File: src/rtl/fft_input_collector_if.sv
// Sample-in / frame-out bundle for fft_input_collector.
// slave is the collector's view, master is the producer/consumer side.
interface fft_input_collector_if #(
    parameter int DATA_WIDTH = 8,
    parameter int N_POINT    = 4
);
    logic                          s_valid_i;
    logic                          s_ready_o;
    logic [DATA_WIDTH-1:0]         s_real_i;
    logic [DATA_WIDTH-1:0]         s_imag_i;
    logic                          s_last_i;
    logic                          m_valid_o;
    logic                          m_ready_i;
    logic [DATA_WIDTH*N_POINT-1:0] xn_real_o;
    logic [DATA_WIDTH*N_POINT-1:0] xn_imag_o;
    logic                          m_short_o;

    modport slave (
        input  s_valid_i, s_real_i, s_imag_i, s_last_i, m_ready_i,
        output s_ready_o, m_valid_o, xn_real_o, xn_imag_o, m_short_o
    );

    modport master (
        output s_valid_i, s_real_i, s_imag_i, s_last_i, m_ready_i,
        input  s_ready_o, m_valid_o, xn_real_o, xn_imag_o, m_short_o
    );
endinterface

File: src/rtl/fft_input_collector.sv
// Serial-to-parallel ping-pong collector: packs N_POINT complex samples per frame
// for the radix-4 butterfly; short frames are zero-padded and flagged.
module fft_input_collector #(
    parameter int DATA_WIDTH = 8,
    parameter int N_POINT    = 4
) (
    input  logic                  sys_clk_i,
    input  logic                  rst_n_i,
    fft_input_collector_if.slave  bus
);
    localparam int CW = $clog2(N_POINT);
    localparam logic [CW-1:0] LAST_SLOT = CW'(N_POINT - 1);

    localparam logic [1:0] EMPTY   = 2'd0;
    localparam logic [1:0] FILLING = 2'd1;
    localparam logic [1:0] FULL    = 2'd2;

    logic [1:0]            state     [2];
    logic [1:0]            state_nxt [2];
    logic [DATA_WIDTH-1:0] mem_r     [2][N_POINT];
    logic [DATA_WIDTH-1:0] mem_i     [2][N_POINT];
    logic                  bank_short[2];
    logic                  wr_ptr, rd_ptr, wr_nxt;
    logic [CW-1:0]         count;
    logic                  ready_q, ready_nxt;
    logic                  accept, xfer, close, m_valid;

    assign m_valid = (state[rd_ptr] == FULL);
    assign accept  = bus.s_valid_i & ready_q;
    assign xfer    = m_valid & bus.m_ready_i;
    assign close   = accept & ((count == LAST_SLOT) | bus.s_last_i);

    // ready is registered from the post-edge bank state, so a transfer that frees
    // the next write bank in the same edge another bank closes keeps ready high.
    always_comb begin
        state_nxt = state;
        if (xfer)
            state_nxt[rd_ptr] = EMPTY;
        if (state[wr_ptr] == EMPTY)
            state_nxt[wr_ptr] = FILLING;
        if (close)
            state_nxt[wr_ptr] = FULL;
        wr_nxt    = wr_ptr ^ close;
        ready_nxt = (state_nxt[wr_nxt] != FULL);
    end

    always_ff @(posedge sys_clk_i) begin
        if (!rst_n_i) begin
            for (int unsigned b = 0; b < 2; b++) begin
                state[b]      <= EMPTY;
                bank_short[b] <= 1'b0;
                for (int unsigned k = 0; k < N_POINT; k++) begin
                    mem_r[b][k] <= '0;
                    mem_i[b][k] <= '0;
                end
            end
            wr_ptr  <= 1'b0;
            rd_ptr  <= 1'b0;
            count   <= '0;
            ready_q <= 1'b1;
        end else begin
            state   <= state_nxt;
            wr_ptr  <= wr_nxt;
            ready_q <= ready_nxt;
            // The read bank is FULL, the write bank never is, so these never collide.
            if (xfer) begin
                rd_ptr             <= ~rd_ptr;
                bank_short[rd_ptr] <= 1'b0;
                for (int unsigned k = 0; k < N_POINT; k++) begin
                    mem_r[rd_ptr][k] <= '0;
                    mem_i[rd_ptr][k] <= '0;
                end
            end
            if (accept) begin
                mem_r[wr_ptr][count] <= bus.s_real_i;
                mem_i[wr_ptr][count] <= bus.s_imag_i;
                count                <= close ? '0 : count + 1'b1;
                if (close)
                    bank_short[wr_ptr] <= (count != LAST_SLOT);
            end
        end
    end

    always_comb begin
        bus.xn_real_o = '0;
        bus.xn_imag_o = '0;
        for (int unsigned k = 0; k < N_POINT; k++) begin
            bus.xn_real_o[k*DATA_WIDTH +: DATA_WIDTH] = mem_r[rd_ptr][k];
            bus.xn_imag_o[k*DATA_WIDTH +: DATA_WIDTH] = mem_i[rd_ptr][k];
        end
    end

    assign bus.m_valid_o = m_valid;
    assign bus.m_short_o = bank_short[rd_ptr];
    assign bus.s_ready_o = ready_q;
endmodule
File: src/flat_wrapper.sv
// flat-port wrapper written by rule: the top's interface ports become plain ports
module fft_input_collector_flat 
#(
    parameter int DATA_WIDTH = 8,
    parameter int N_POINT    = 4
)
  (sys_clk_i, rst_n_i, bus_s_valid_i, bus_s_real_i, bus_s_imag_i, bus_s_last_i, bus_m_ready_i, bus_s_ready_o, bus_m_valid_o, bus_xn_real_o, bus_xn_imag_o, bus_m_short_o);
  fft_input_collector_if #(.DATA_WIDTH(DATA_WIDTH), .N_POINT(N_POINT)) bus_i ();
  input  logic sys_clk_i;
  input  logic rst_n_i;
  input wire logic [$bits(bus_i.s_valid_i)-1:0] bus_s_valid_i;
  input wire logic [$bits(bus_i.s_real_i)-1:0] bus_s_real_i;
  input wire logic [$bits(bus_i.s_imag_i)-1:0] bus_s_imag_i;
  input wire logic [$bits(bus_i.s_last_i)-1:0] bus_s_last_i;
  input wire logic [$bits(bus_i.m_ready_i)-1:0] bus_m_ready_i;
  output wire logic [$bits(bus_i.s_ready_o)-1:0] bus_s_ready_o;
  output wire logic [$bits(bus_i.m_valid_o)-1:0] bus_m_valid_o;
  output wire logic [$bits(bus_i.xn_real_o)-1:0] bus_xn_real_o;
  output wire logic [$bits(bus_i.xn_imag_o)-1:0] bus_xn_imag_o;
  output wire logic [$bits(bus_i.m_short_o)-1:0] bus_m_short_o;
  assign bus_i.s_valid_i = bus_s_valid_i;
  assign bus_i.s_real_i = bus_s_real_i;
  assign bus_i.s_imag_i = bus_s_imag_i;
  assign bus_i.s_last_i = bus_s_last_i;
  assign bus_i.m_ready_i = bus_m_ready_i;
  assign bus_s_ready_o = bus_i.s_ready_o;
  assign bus_m_valid_o = bus_i.m_valid_o;
  assign bus_xn_real_o = bus_i.xn_real_o;
  assign bus_xn_imag_o = bus_i.xn_imag_o;
  assign bus_m_short_o = bus_i.m_short_o;
  fft_input_collector #(.DATA_WIDTH(DATA_WIDTH), .N_POINT(N_POINT)) u_core (.sys_clk_i(sys_clk_i), .rst_n_i(rst_n_i), .bus(bus_i));
endmodule
File: config.mk
export PLATFORM = ihp-sg13g2
export DESIGN_NAME = fft_input_collector_flat
export DESIGN_NICKNAME = d
export VERILOG_FILES = /design/src/rtl/fft_input_collector_if.sv /design/src/rtl/fft_input_collector.sv /design/src/flat_wrapper.sv
export SDC_FILE = /design/constraint.sdc
export NUM_CORES = 1
export LEC_CHECK = 0
export ABC_AREA = 1
export BUFFER_PORTS_ARGS = -buffer_cell sg13g2_buf_4
export CORE_MARGIN = 20
export CORE_UTILIZATION = 34
export CTS_CLUSTER_DIAMETER = 200
export DETAILED_ROUTE_END_ITERATION = 10
export RECOVER_POWER = 25
export SETUP_SLACK_MARGIN = 0.05
export SYNTH_ARGS = -nofsm -noshare
export SYNTH_HDL_FRONTEND = slang
export SYNTH_SLANG_ARGS = --single-unit
File: constraint.sdc
create_clock -name sys_clk_i -period 2.25 [get_ports sys_clk_i]
set_clock_uncertainty 0.2 [all_clocks]
set_input_delay 0.45 -clock sys_clk_i [delete_from_list [all_inputs] [get_ports sys_clk_i]]
set_output_delay 0.45 -clock sys_clk_i [all_outputs]
set_load 0.005 [all_outputs]
======== Yosys cells after proc, flatten, opt, wreduce, memory -nomap -nowiden ========
Memory sizes are Yosys's and may differ from the RTL's. A register that Yosys moved wholly into a read port is not among the register bits.
Cells that the tools add are included.
cells by class
  $add $sub $neg .......................... 1
  magnitude comparators ................... 7
  equal/unequal tests ..................... 4
  muxes and demuxes ....................... 54
  bitwise logic cells ..................... 18
  reduce and logical (&&, ||, !) cells .... 10
operators by type and width
  cell                   number
  $mux W32               7
  $reduce_or A32 Y1      4
  $mux W1                28
  $mux W2                12
  $demux W8 S2           1
  $mux W4                3
  $mux W8                1
  $ge A2 B2 Y1 const B   3
  $not A1 Y2             3
  $and A2 B2 Y2          2
  $and A4 B4 Y4          1
  $demux W2 S1           2
  $eq A2 B2 Y1 const B   2
  $lt A2 B1 Y1 const B   2
  $ne A2 B2 Y1 const B   2
  $not A2 Y2             2
  $not A4 Y4             1
  $or A2 B2 Y2           2
  $and A1 B1 Y1          3
  $ge A3 B3 Y1 const B   1
  $logic_and A1 B1 Y1    3
  $lt A3 B1 Y1 const B   1
  $not A2 Y3             1
  $add A2 B1 Y2 const B  1
  5 further kinds        6
storage, ports and cells
  bits in registers ....................... 9
  memory bits (writable) .................. 130
  input bits .............................. 21
  output and inout bits ................... 67
  word-level logic and storage cells ...... 103
  memories ................................ 3
memory list
  name               words  width  read ports  clocked after memory_dff  write ports  RTL line                   RTL
  u_core.mem_i       2      32     1           1                         2            fft_input_collector.sv:21  logic [DATA_WIDTH-1:0] mem_i [2][N_POINT];
  u_core.mem_r       2      32     1           1                         2            fft_input_collector.sv:20  logic [DATA_WIDTH-1:0] mem_r [2][N_POINT];
  u_core.bank_short  2      1      1           1                         2            fft_input_collector.sv:22  logic bank_short[2];

======== Longest topological paths before layout ========
Gate-level depths: netlist of run 1.
  word-level depth ........................ 16
  gate-level depth with buffers ........... 9
  mapped depth without buffers ............ 8

======== Worst setup path before layout of run 1 ========
No wires, ideal clock.
  path type ............................... input -> register
  start ................................... input rst_n_i
  end ..................................... memory u_core.mem_i[0][30] (netlist bit)
  setup time .............................. 0.126 ns
  arrival time ............................ 1.020 ns
  required time ........................... 1.924 ns
  slack ................................... 0.904 ns
  stages .................................. 7
  path buffers ............................ 3
  cell sequence ........................... buf_8 inv_4 nor2_2 buf_8 nand2_2 buf_8 o21ai_1
RTL lines
  element      RTL line                   RTL
  from (decl)  flat_wrapper.sv:10         input logic rst_n_i;
  to (decl)    fft_input_collector.sv:21

==> results of run 1 <==
power by group through the flow:
stage	clock (mW)	sequential [mW]	combinational (mW)
after global routing	3.21	3.48	0.346
final	3.05	3.48	0.306
after CTS	3.08	3.48	0.313
after detailed placement	0	3.51	0.311
after floorplan	0	3.50	0.193
after global placement	0	3.51	0.310
state kept, by name, indices dropped and copies added, names as in the netlist, named ones only:
signal	count
u_core.rd_ptr	1
u_core.wr_ptr	1
u_core.bank_short	2
u_core.mem_r	64
u_core.state	4
u_core.mem_i	64
u_core.bus.s_ready_o	1
u_core.count	2
synth_stat cells, drive strengths merged:
cell type,number
tiehi,1
a21oi,8
xnor2,1
nand3,92
mux2,17
dfrbpq,140
nor2b,1
inv,87
nor2,7
buf,62
o21ai,113
nor3,6
a21o,1
nand3b,1
nand2,244
through the flow:
step                util (%)  area, µm²  instances  total power [mW]  hold slack (ns)
floorplan                  -      13310        920             3.689          0.06950
global placement       40.91      14370       1013             3.815          0.07972
detailed placement     40.91      14370       1013             3.817          0.08395
CTS                    45.38      15940       1074             6.868          0.04127
global route           45.26      15900       1074             7.038          0.03584
finish                 45.26      15900       1074             6.836          0.05949
cell families after synthesis:
group	after synthesis
compound gates	122
xor+xnor	1
buf+inv	149
flops	140
mux	17
other cells	1
simple gates	351
area by class of cell:
class                           instances  area share [%]
Sequential cell                       140           43.16
Multi-Input combinational cell        491           26.23
Timing Repair Buffer                  155           11.19
Clock buffer                           49           9.462
Tie cell                              140           6.392
Inverter                               87           3.162
Clock inverter                         12          0.4109
tightest hold or removal path, stage by stage:
cell and delay [ns]:
buf_4 0.08, inv_4 0.04, a21oi_1 0.03
routing by layer:
layer   GRT usage (%)  wire, µm  vias to the layer above
Metal2          14.97     12630                     2429
Metal5              0         0                        -
Metal3          11.52     12290                       72
Metal1              -         -                     3035
Metal4              0       521                        0
what timing repair did:
action                     CTS  global route
setup endpoints to repair    0             6
hold buffers                 0             0
gates resized for setup      0             1
worst paths after layout:
check,from,end,slack [ns],depth (start not counted)
setup / recovery,flop,bus_xn_imag_o[16],0.27,5
hold / removal,rst_n_i,u_core.state[3]$_SDFF_PN0_,0.06,3
setup reg to reg,u_core.bus.s_ready_o$_SDFF_PN1_,u_core.mem_i[1][4]$_SDFFCE_PN0P_,0.57,7
hold reg to reg,u_core.mem_i[1][1]$_SDFFCE_PN0P_,u_core.mem_i[1][1]$_SDFFCE_PN0P_,0.09,2
==> metrics.md, run 1 <==
| Metric | Value |
|---|---|
| Area grow syn2layout | `29.22%` |
| RSZ-0062 raised after global routing | `no` |
| Largest net degree at the start of global routing | `17` |
| Final nets | `1,085` |
| Clock power frac | `44.6%` |
| Final setup margin | `0.2681 ns` |
| Most frequent cells in the layout | `nand2_1, tiehi, dfrbpq_1` |
| Core area | `35,120 µm²` |
| Reported leakage power | `1293 nW` |
| TritonCTS clock tree | `done` |
| Die area | `53,000 µm²` |
| Top post-synthesis cells by area | `dfrbpq_1, nand2_1, o21ai_1` |
| Via count | `5,536` |
| Flops & latches, synth | `140` |
| Footprint of the multi-input gates | `4169 µm²` |
| Slew HR | `85.32%` |
| Placed wire-length estimate | `18.88 mm` |
| GRT Overall Usage | `6.544%` |
| Post-CTS Repair Setup Buffers | `0` |
| Peak VDD IR | `0.005812 V` |
| Psw | `1.142 mW` |
| Failing checks | `fanout limit` |
| Crit-path max cell delay | `0.28 ns` |
| First-pass GRT wire length | `39.04 mm` |
| Internal | `5.693 mW` |
| Fill count | `2,122` |
| Tap Count | `0` |
| PwrDens | `430.0 nW/µm²` |
| Critical path cell sequence | `buf_1, buf_1, nand2_1, o21ai_1, buf_4` |
| CP Capture Type | `output pin` |
| Antenna viol nets, final | `0` |
| Cell variety after synth | `23` |
| CP Max Fanout | `8` |
| Number of antenna violations at the first check in global routing | `0` |
| Post-synthesis compound-gate area fraction | `9.027%` |
| Measured slew at the worst slew-check pin | `0.3682 ns` |
| Commonest non-fill, non-tap cell in the layout | `nand2_1` |
| Setup violators final | `0` |
| Maxcap violations | `0` |
| Combinational share of power | `4.5%` |
| Post-synth top area cell | `dfrbpq_1` |
| DR DRC count | `0` |
| GPL Wtd Cong | `0.5011` |
| Sw frac | `16.70%` |
| Max Transition Viols Final | `0` |
| Post-synthesis mux area share | `2.507%` |
| Synthesized area | `12,300 µm²` |
| Starting Density | `35.03%` |
| Routed wire length | `25.45 mm` |
| Crit path max-delay family | `buffers and inverters` |
| Crit Path Class | `flop to output pin` |
| Mean Syn Cell Area | `15.75 µm²` |
| Main combinational cell family by area after synthesis | `simple AND/OR/NAND/NOR gates` |
| Worst path most repeated cell | `buf_1` |
| F_max | `0.5046 GHz` |
| Register area share after synthesis | `55.75%` |
| Tcrit/Tclk final | `88.08%` |
| Port bufs | `87` |
| Clock-pin slew on the worst setup and hold paths | `0.03 ns` |
| Die Ht | `230.2 µm` |
| Die X | `230.2 µm` |
| Site Rows | `49` |
| GRT overflow | `0` |
| Sequential Area | `6860 µm²` |
| Worst slack at placement | `0.4451 ns` |
| Crit path required time | `1.60 ns` |
| Vias in the first global route | `5,830` |
| Post-synthesis simple-gate area fraction | `22.54%` |
| WP data arrival | `1.33 ns` |
| Status | `finished, violations left` |
| N_diodes | `0` |
| CTS buffer count | `49` |
| CTS sink cnt | `140` |
| Htree depth | `5` |
| Ys Warns | `1` |
| Pre-antenna DRT Iters | `4` |
| Post-Syn Instances | `781` |
| Worst Hold Class | `primary input to flop` |
| Synth top area share | `55.75%` |
| DR vias/cell | `5.155` |
| Later-pin clock latency in the skew report | `0.37 ns` |
| WL/cell | `23.70 µm` |
| Max-fanout violation count | `1` |
| Xor/xnor share of the synthesized area | `0.1180%` |
| Root Driver | `buf_8` |
| Hold Vio Cnt, Final | `0` |
| CP bufs+invs | `3` |
| Top Ports | `88` |
| Flop pwr share | `50.9%` |
| Post-Route Setup TNS | `0 ns` |
| Final min period | `1.982 ns` |
| Share of layout cells above drive strength 1 | `13.87%` |
| Worst path slowest cell | `dfrbpq_2` |
| Setup crit start kind | `flop` |
| First DRT Iteration DRCs | `237` |
| CTS max path bufs | `3` |
No activity file was read; power rests on OpenSTA's default activity.
==> run 2, diff against run 1 <==
--- a/config.mk
+++ b/config.mk
@@ -8,9 +8,10 @@
 export ABC_AREA = 1
 export BUFFER_PORTS_ARGS = -buffer_cell sg13g2_buf_4
 export CORE_MARGIN = 20
-export CORE_UTILIZATION = 34
+export CORE_UTILIZATION = 60
 export CTS_CLUSTER_DIAMETER = 200
 export DETAILED_ROUTE_END_ITERATION = 10
+export PLACE_DENSITY = 0.85
 export RECOVER_POWER = 25
 export SETUP_SLACK_MARGIN = 0.05
 export SYNTH_ARGS = -nofsm -noshare
==> metrics.md, run 2 (synthesis results as in run 1) <==
| Metric | Value |
|---|---|
| Status | `finished, violations left` |
| Failing checks | `fanout limit` |
| R2R Setup Slk | `0.63 ns` |
| RSZ-0062 raised after global routing | `no` |
| Vias in the first global route | `5,929` |
| Die area | `33,560 µm²` |
| Maxcap violations | `0` |
| Max-fanout violation count | `1` |
| DR vias/cell | `5.513` |
| Starting Density | `61.70%` |
| Routed wire length | `25.89 mm` |
| Final core utilization | `79.91%` |
| Final min period | `1.998 ns` |
| Fin area | `15,930 µm²` |
| Antenna viol nets, final | `0` |
| Hold Vio Cnt, Final | `0` |
| Measured slew at the worst slew-check pin | `0.3670 ns` |
| CTS sink cnt | `140` |
| R2R depth | `7` |
| Crit Path Class | `flop to output pin` |
| Peak VDD IR | `0.01685 V` |
| Placed wire-length estimate | `18.49 mm` |
| R2r endpoint | `u_core.mem_i[0][24]$_SDFFCE_PN0P_` |
| Biggest regs | `u_core.mem_i (64), u_core.mem_r (64), u_core.state (4)` |
| Worst Hold Class | `primary input to flop` |
| Root Driver | `buf_8` |
| Slew HR | `85.36%` |
| WP data arrival | `1.35 ns` |
| Crit path required time | `1.60 ns` |
| Worst path slowest cell | `dfrbpq_2` |
| Post-CTS Hold Fix Bufs | `0` |
| Top Ports | `88` |
| CP Max Fanout | `7` |
| Post-CTS Repair Setup Buffers | `0` |
| Share of layout cells above drive strength 1 | `13.51%` |
| Reported leakage power | `370.4 nW` |
| Crit-path max cell delay | `0.25 ns` |
| TritonCTS clock tree | `done` |
| Port bufs | `87` |
| GRT Overall Usage | `10.60%` |
| Die Ht | `183.2 µm` |
| Core area | `19,940 µm²` |
| Hold Slack | `0.08953 ns` |
| Tap Count | `0` |
| Htree depth | `5` |
| Worst slack at placement | `0.5006 ns` |
| Max Transition Viols Final | `0` |
| Most frequent cells in the layout | `nand2_1, tiehi, dfrbpq_1` |
| Setup violators final | `0` |
| First DRT Iteration DRCs | `388` |
| PwrDens | `428.3 nW/µm²` |
| Via count | `5,960` |
| DR DRC count | `0` |
| GRT overflow | `0` |
| GPL Wtd Cong | `0.5085` |
| Tcrit/Tclk final | `88.79%` |
| Setup crit start kind | `flop` |
| Commonest non-fill, non-tap cell in the layout | `nand2_1` |
| Critical path cell sequence | `buf_4, buf_1, buf_1, nand2_1, o21ai_1, buf_4` |
| Final setup margin | `0.2522 ns` |
| Post-CTS Resized | `0` |
| Worst setup path endpoint | `bus_xn_real_o[28]` |
| Later-pin clock latency in the skew report | `0.36 ns` |
| Die X | `183.2 µm` |
| Post-Route Setup TNS | `0 ns` |
| Number of antenna violations at the first check in global routing | `0` |
| Clock-pin slew on the worst setup and hold paths | `0.03 ns` |
| Site Rows | `37` |
| Final nets | `1,092` |
| CP Capture Type | `output pin` |
| Placed Instances | `1,020` |
| WL/cell | `23.95 µm` |
| CTS max path bufs | `3` |
| CTS buffer count | `49` |
| Pre-antenna DRT Iters | `4` |
| First-pass GRT wire length | `41.01 mm` |
| N_diodes | `0` |
| Placed inst area | `14,400 µm²` |
| Final Non-Filler Cells | `1,081` |
| Largest net degree at the start of global routing | `17` |
| Pwr Total | `6.824 mW` |
| F_max | `0.5006 GHz` |
| Area grow syn2layout | `29.51%` |
| Reg-to-reg critical path startpoint | `u_core.state[2]$_SDFF_PN0_` |
==> run 2: worst min-delay path by stage <==
stage | cells past startpoint | to | from | slack, ns
after floorplan | 2 | u_core.mem_i[1][23]$_SDFFCE_PN0P_ | u_core.mem_i[1][23]$_SDFFCE_PN0P_ | 0.07
after global placement | 2 | u_core.mem_i[1][15]$_SDFFCE_PN0P_ | u_core.mem_i[1][15]$_SDFFCE_PN0P_ | 0.08
after detailed placement | 2 | u_core.mem_i[1][9]$_SDFFCE_PN0P_ | u_core.mem_i[1][9]$_SDFFCE_PN0P_ | 0.08
after CTS | 3 | u_core.count[0]$_SDFFE_PN0P_ | rst_n_i | 0.07
after global routing | 3 | u_core.mem_i[0][23]$_SDFFCE_PN0P_ | bus_s_imag_i[7] | 0.07
final | 3 | u_core.mem_i[0][4]$_SDFFCE_PN0P_ | bus_s_imag_i[4] | 0.09
==> run 2: area by class of cell <==
| cell class | instances | area [µm²] |
|---|---|---|
| Fill cell | 794 | 4006 |
| Tie cell | 140 | 1016 |
| Multi-Input combinational cell | 491 | 4169 |
| Clock inverter | 12 | 65.32 |
| Clock buffer | 49 | 1504 |
| Inverter | 87 | 502.6 |
| Timing Repair Buffer | 162 | 1814 |
| Sequential cell | 140 | 6860 |
==> run 2: report_power, final <==
part,total [mW],internal [mW],switching (mW)
combinational,0.310,0.114,0.195
clock,3.04,2.12,0.915
sequential,3.48,3.46,0.0213
==> run 2: worst max-delay path: cells and delay by family, from the launching register on <==
family | cells | cell delay (ns)
AO/OA/AOI/OAI | 1 | 0.06
buffers and inverters | 4 | 0.57
flip-flops | 1 | 0.25
AND/OR/NAND/NOR | 1 | 0.09
==> run 2: per-layer routing <==
metal / up-vias / wire length (µm) / GRT usage (%)
Metal2: 2700 / 14060 / 29.02
Metal4: 6 / 1274 / 0.1345
Metal5: - / 25 / 0
Metal1: 3050 / - / -
Metal3: 204 / 10520 / 14.96
==> run 3, diff against run 2 <==
--- a/config.mk
+++ b/config.mk
@@ -11,9 +11,10 @@
 export CORE_UTILIZATION = 60
 export CTS_CLUSTER_DIAMETER = 200
 export DETAILED_ROUTE_END_ITERATION = 10
-export PLACE_DENSITY = 0.85
+export PLACE_DENSITY = 0.92
 export RECOVER_POWER = 25
 export SETUP_SLACK_MARGIN = 0.05
+export SKIP_CTS_REPAIR_TIMING = 1
 export SYNTH_ARGS = -nofsm -noshare
 export SYNTH_HDL_FRONTEND = slang
 export SYNTH_SLANG_ARGS = --single-unit
==> metrics.md, run 3 (synthesis results as in run 1) <==
| Metric | Value |
|---|---|
| Status | `finished, violations left` |
| Failing checks | `fanout limit` |
| Worst path slowest cell | `dfrbpq_1` |
| PwrDens | `429.2 nW/µm²` |
| Slew HR | `87.80%` |
| Worst Hold Class | `primary input to flop` |
| Starting Density | `61.70%` |
| Antenna viol nets, final | `0` |
| Final nets | `1,086` |
| N_diodes | `0` |
| Crit-path max cell delay | `0.27 ns` |
| CP Capture Type | `output pin` |
| Pre-antenna DRT Iters | `5` |
| Die Ht | `183.2 µm` |
| Placed wire-length estimate | `18.46 mm` |
| R2r endpoint | `u_core.mem_r[1][29]$_SDFFCE_PN0P_` |
| Tap Count | `0` |
| Final Non-Filler Cells | `1,075` |
| Vias in the first global route | `5,976` |
| Later-pin clock latency in the skew report | `0.36 ns` |
| Tcrit/Tclk final | `91.27%` |
| Post-Route Setup TNS | `0 ns` |
| Metal3 routed WL | `10.68 mm` |
| Maxcap violations | `0` |
| Final min period | `2.054 ns` |
| Peak VDD IR | `0.006305 V` |
| Critical path cell sequence | `buf_2, buf_1, buf_2, nand2_1, o21ai_1, buf_4` |
| CP Max Fanout | `8` |
| Max Transition Viols Final | `0` |
| Most frequent cells in the layout | `nand2_1, dfrbpq_1, tiehi` |
| Hold Vio Cnt, Final | `0` |
| R2R Setup Slk | `0.63 ns` |
| Root Driver | `buf_8` |
| Routed wire length | `25.76 mm` |
| GPL Wtd Cong | `0.5063` |
| Via count | `5,917` |
| Area grow syn2layout | `29.13%` |
| R2R depth | `9` |
| First-pass GRT wire length | `40.02 mm` |
| Port bufs | `87` |
| Crit Path Class | `flop to output pin` |
| Worst Hold Depth | `3` |
| Setup crit start kind | `flop` |
| RSZ-0062 raised after global routing | `no` |
| Reported leakage power | `376.5 nW` |
| WP data arrival | `1.40 ns` |
| Metal2 wire length | `13.77 mm` |
| WL/cell | `23.97 µm` |
| GRT Overall Usage | `10.40%` |
| Setup violators final | `0` |
| Largest net degree at the start of global routing | `17` |
| Die X | `183.2 µm` |
| Biggest regs | `u_core.mem_i (64), u_core.mem_r (64), u_core.state (4)` |
| CP bufs+invs | `4` |
| Routed wl Metal4 | `1.239 mm` |
| Final core utilization | `79.67%` |
| Core area | `19,940 µm²` |
| WHS Endpoint | `u_core.state[1]$_SDFF_PN0_` |
| Die area | `33,560 µm²` |
| Hold Slack | `0.06381 ns` |
| Number of antenna violations at the first check in global routing | `0` |
| Reg-to-reg critical path startpoint | `u_core.rd_ptr$_SDFFE_PN0P_` |
| Htree depth | `5` |
| Measured slew at the worst slew-check pin | `0.3060 ns` |
| Hold_sp | `rst_n_i` |
| CTS max path bufs | `3` |
| First DRT Iteration DRCs | `294` |
| Site Rows | `37` |
| CTS sink cnt | `140` |
| DR vias/cell | `5.504` |
| Placed Instances | `1,014` |
| GRT overflow | `0` |
| CTS buffer count | `49` |
| Worst path most repeated cell | `buf_2` |
| F_max | `0.4870 GHz` |
| TritonCTS clock tree | `done` |
| DR DRC count | `0` |
| Max-fanout violation count | `1` |
| Commonest non-fill, non-tap cell in the layout | `nand2_1` |
| Crit path required time | `1.60 ns` |
| Share of layout cells above drive strength 1 | `13.77%` |
| Top Ports | `88` |
| Crit path max-delay family | `buffers and inverters` |
| Clock-pin slew on the worst setup and hold paths | `0.03 ns` |
-- run 3: final cells by class --
cell class	count	area, µm²
clock inverters	12	65.32
multi-input cells	491	4166
tie cells	140	1016
repair buffers	156	1771
flip-flops and latches	140	6858
fillers	783	4053
inverters	87	504.4
clock buffers	49	1504
-- run 3: power by group --
part | total [mW] | switching, mW | internal (mW)
sequential | 3.48 | 0.0215 | 3.46
clock | 3.03 | 0.909 | 2.12
combinational | 0.311 | 0.197 | 0.113
total | 6.82 | 1.13 | 5.69
-- run 3: how the worst max path moves through the flow --
stage	start	end	slack, ns	depth (start not counted)
2_1_floorplan	rst_n_i	u_core.mem_i[0][30]$_SDFFCE_PN0P_	0.90	7
3_3_place_gp	rst_n_i	u_core.mem_r[0][19]$_SDFFCE_PN0P_	0.51	8
3_5_place_dp	rst_n_i	u_core.mem_i[0][29]$_SDFFCE_PN0P_	0.45	9
4_1_cts	flop	bus_xn_imag_o[1]	0.12	6
5_1_grt	flop	bus_xn_imag_o[2]	0.08	6
6_report	flop	bus_xn_imag_o[1]	0.20	6
-- run 3: worst reg2reg max path, delay by kind of cell, from the launching register on --
family / cells / stage delay (ns)
buffers and inverters: 4 / 0.70
flip-flops: 1 / 0.17
AND/OR/NAND/NOR: 5 / 0.44
-- run 3: per-layer routing --
layer | track usage, % | share of wire, % | vias to the layer above
Metal1 | - | - | 3030
Metal2 | 27.47 | 53 | 2677
Metal3 | 15.21 | 41 | 202
Metal4 | 0.4437 | 4.8 | 8
Metal5 | 0 | 0.30 | -
-- run 3: metrics by stage --
stage	cell area [µm²]	setup WS, ns	total power, mW
after floorplan	13310	0.9040	3.689
after global placement	14360	0.5119	3.798
after detailed placement	14360	0.4543	3.808
after CTS	15930	0.1205	6.832
after global routing	15890	0.07994	6.998
final	15890	0.1964	6.819
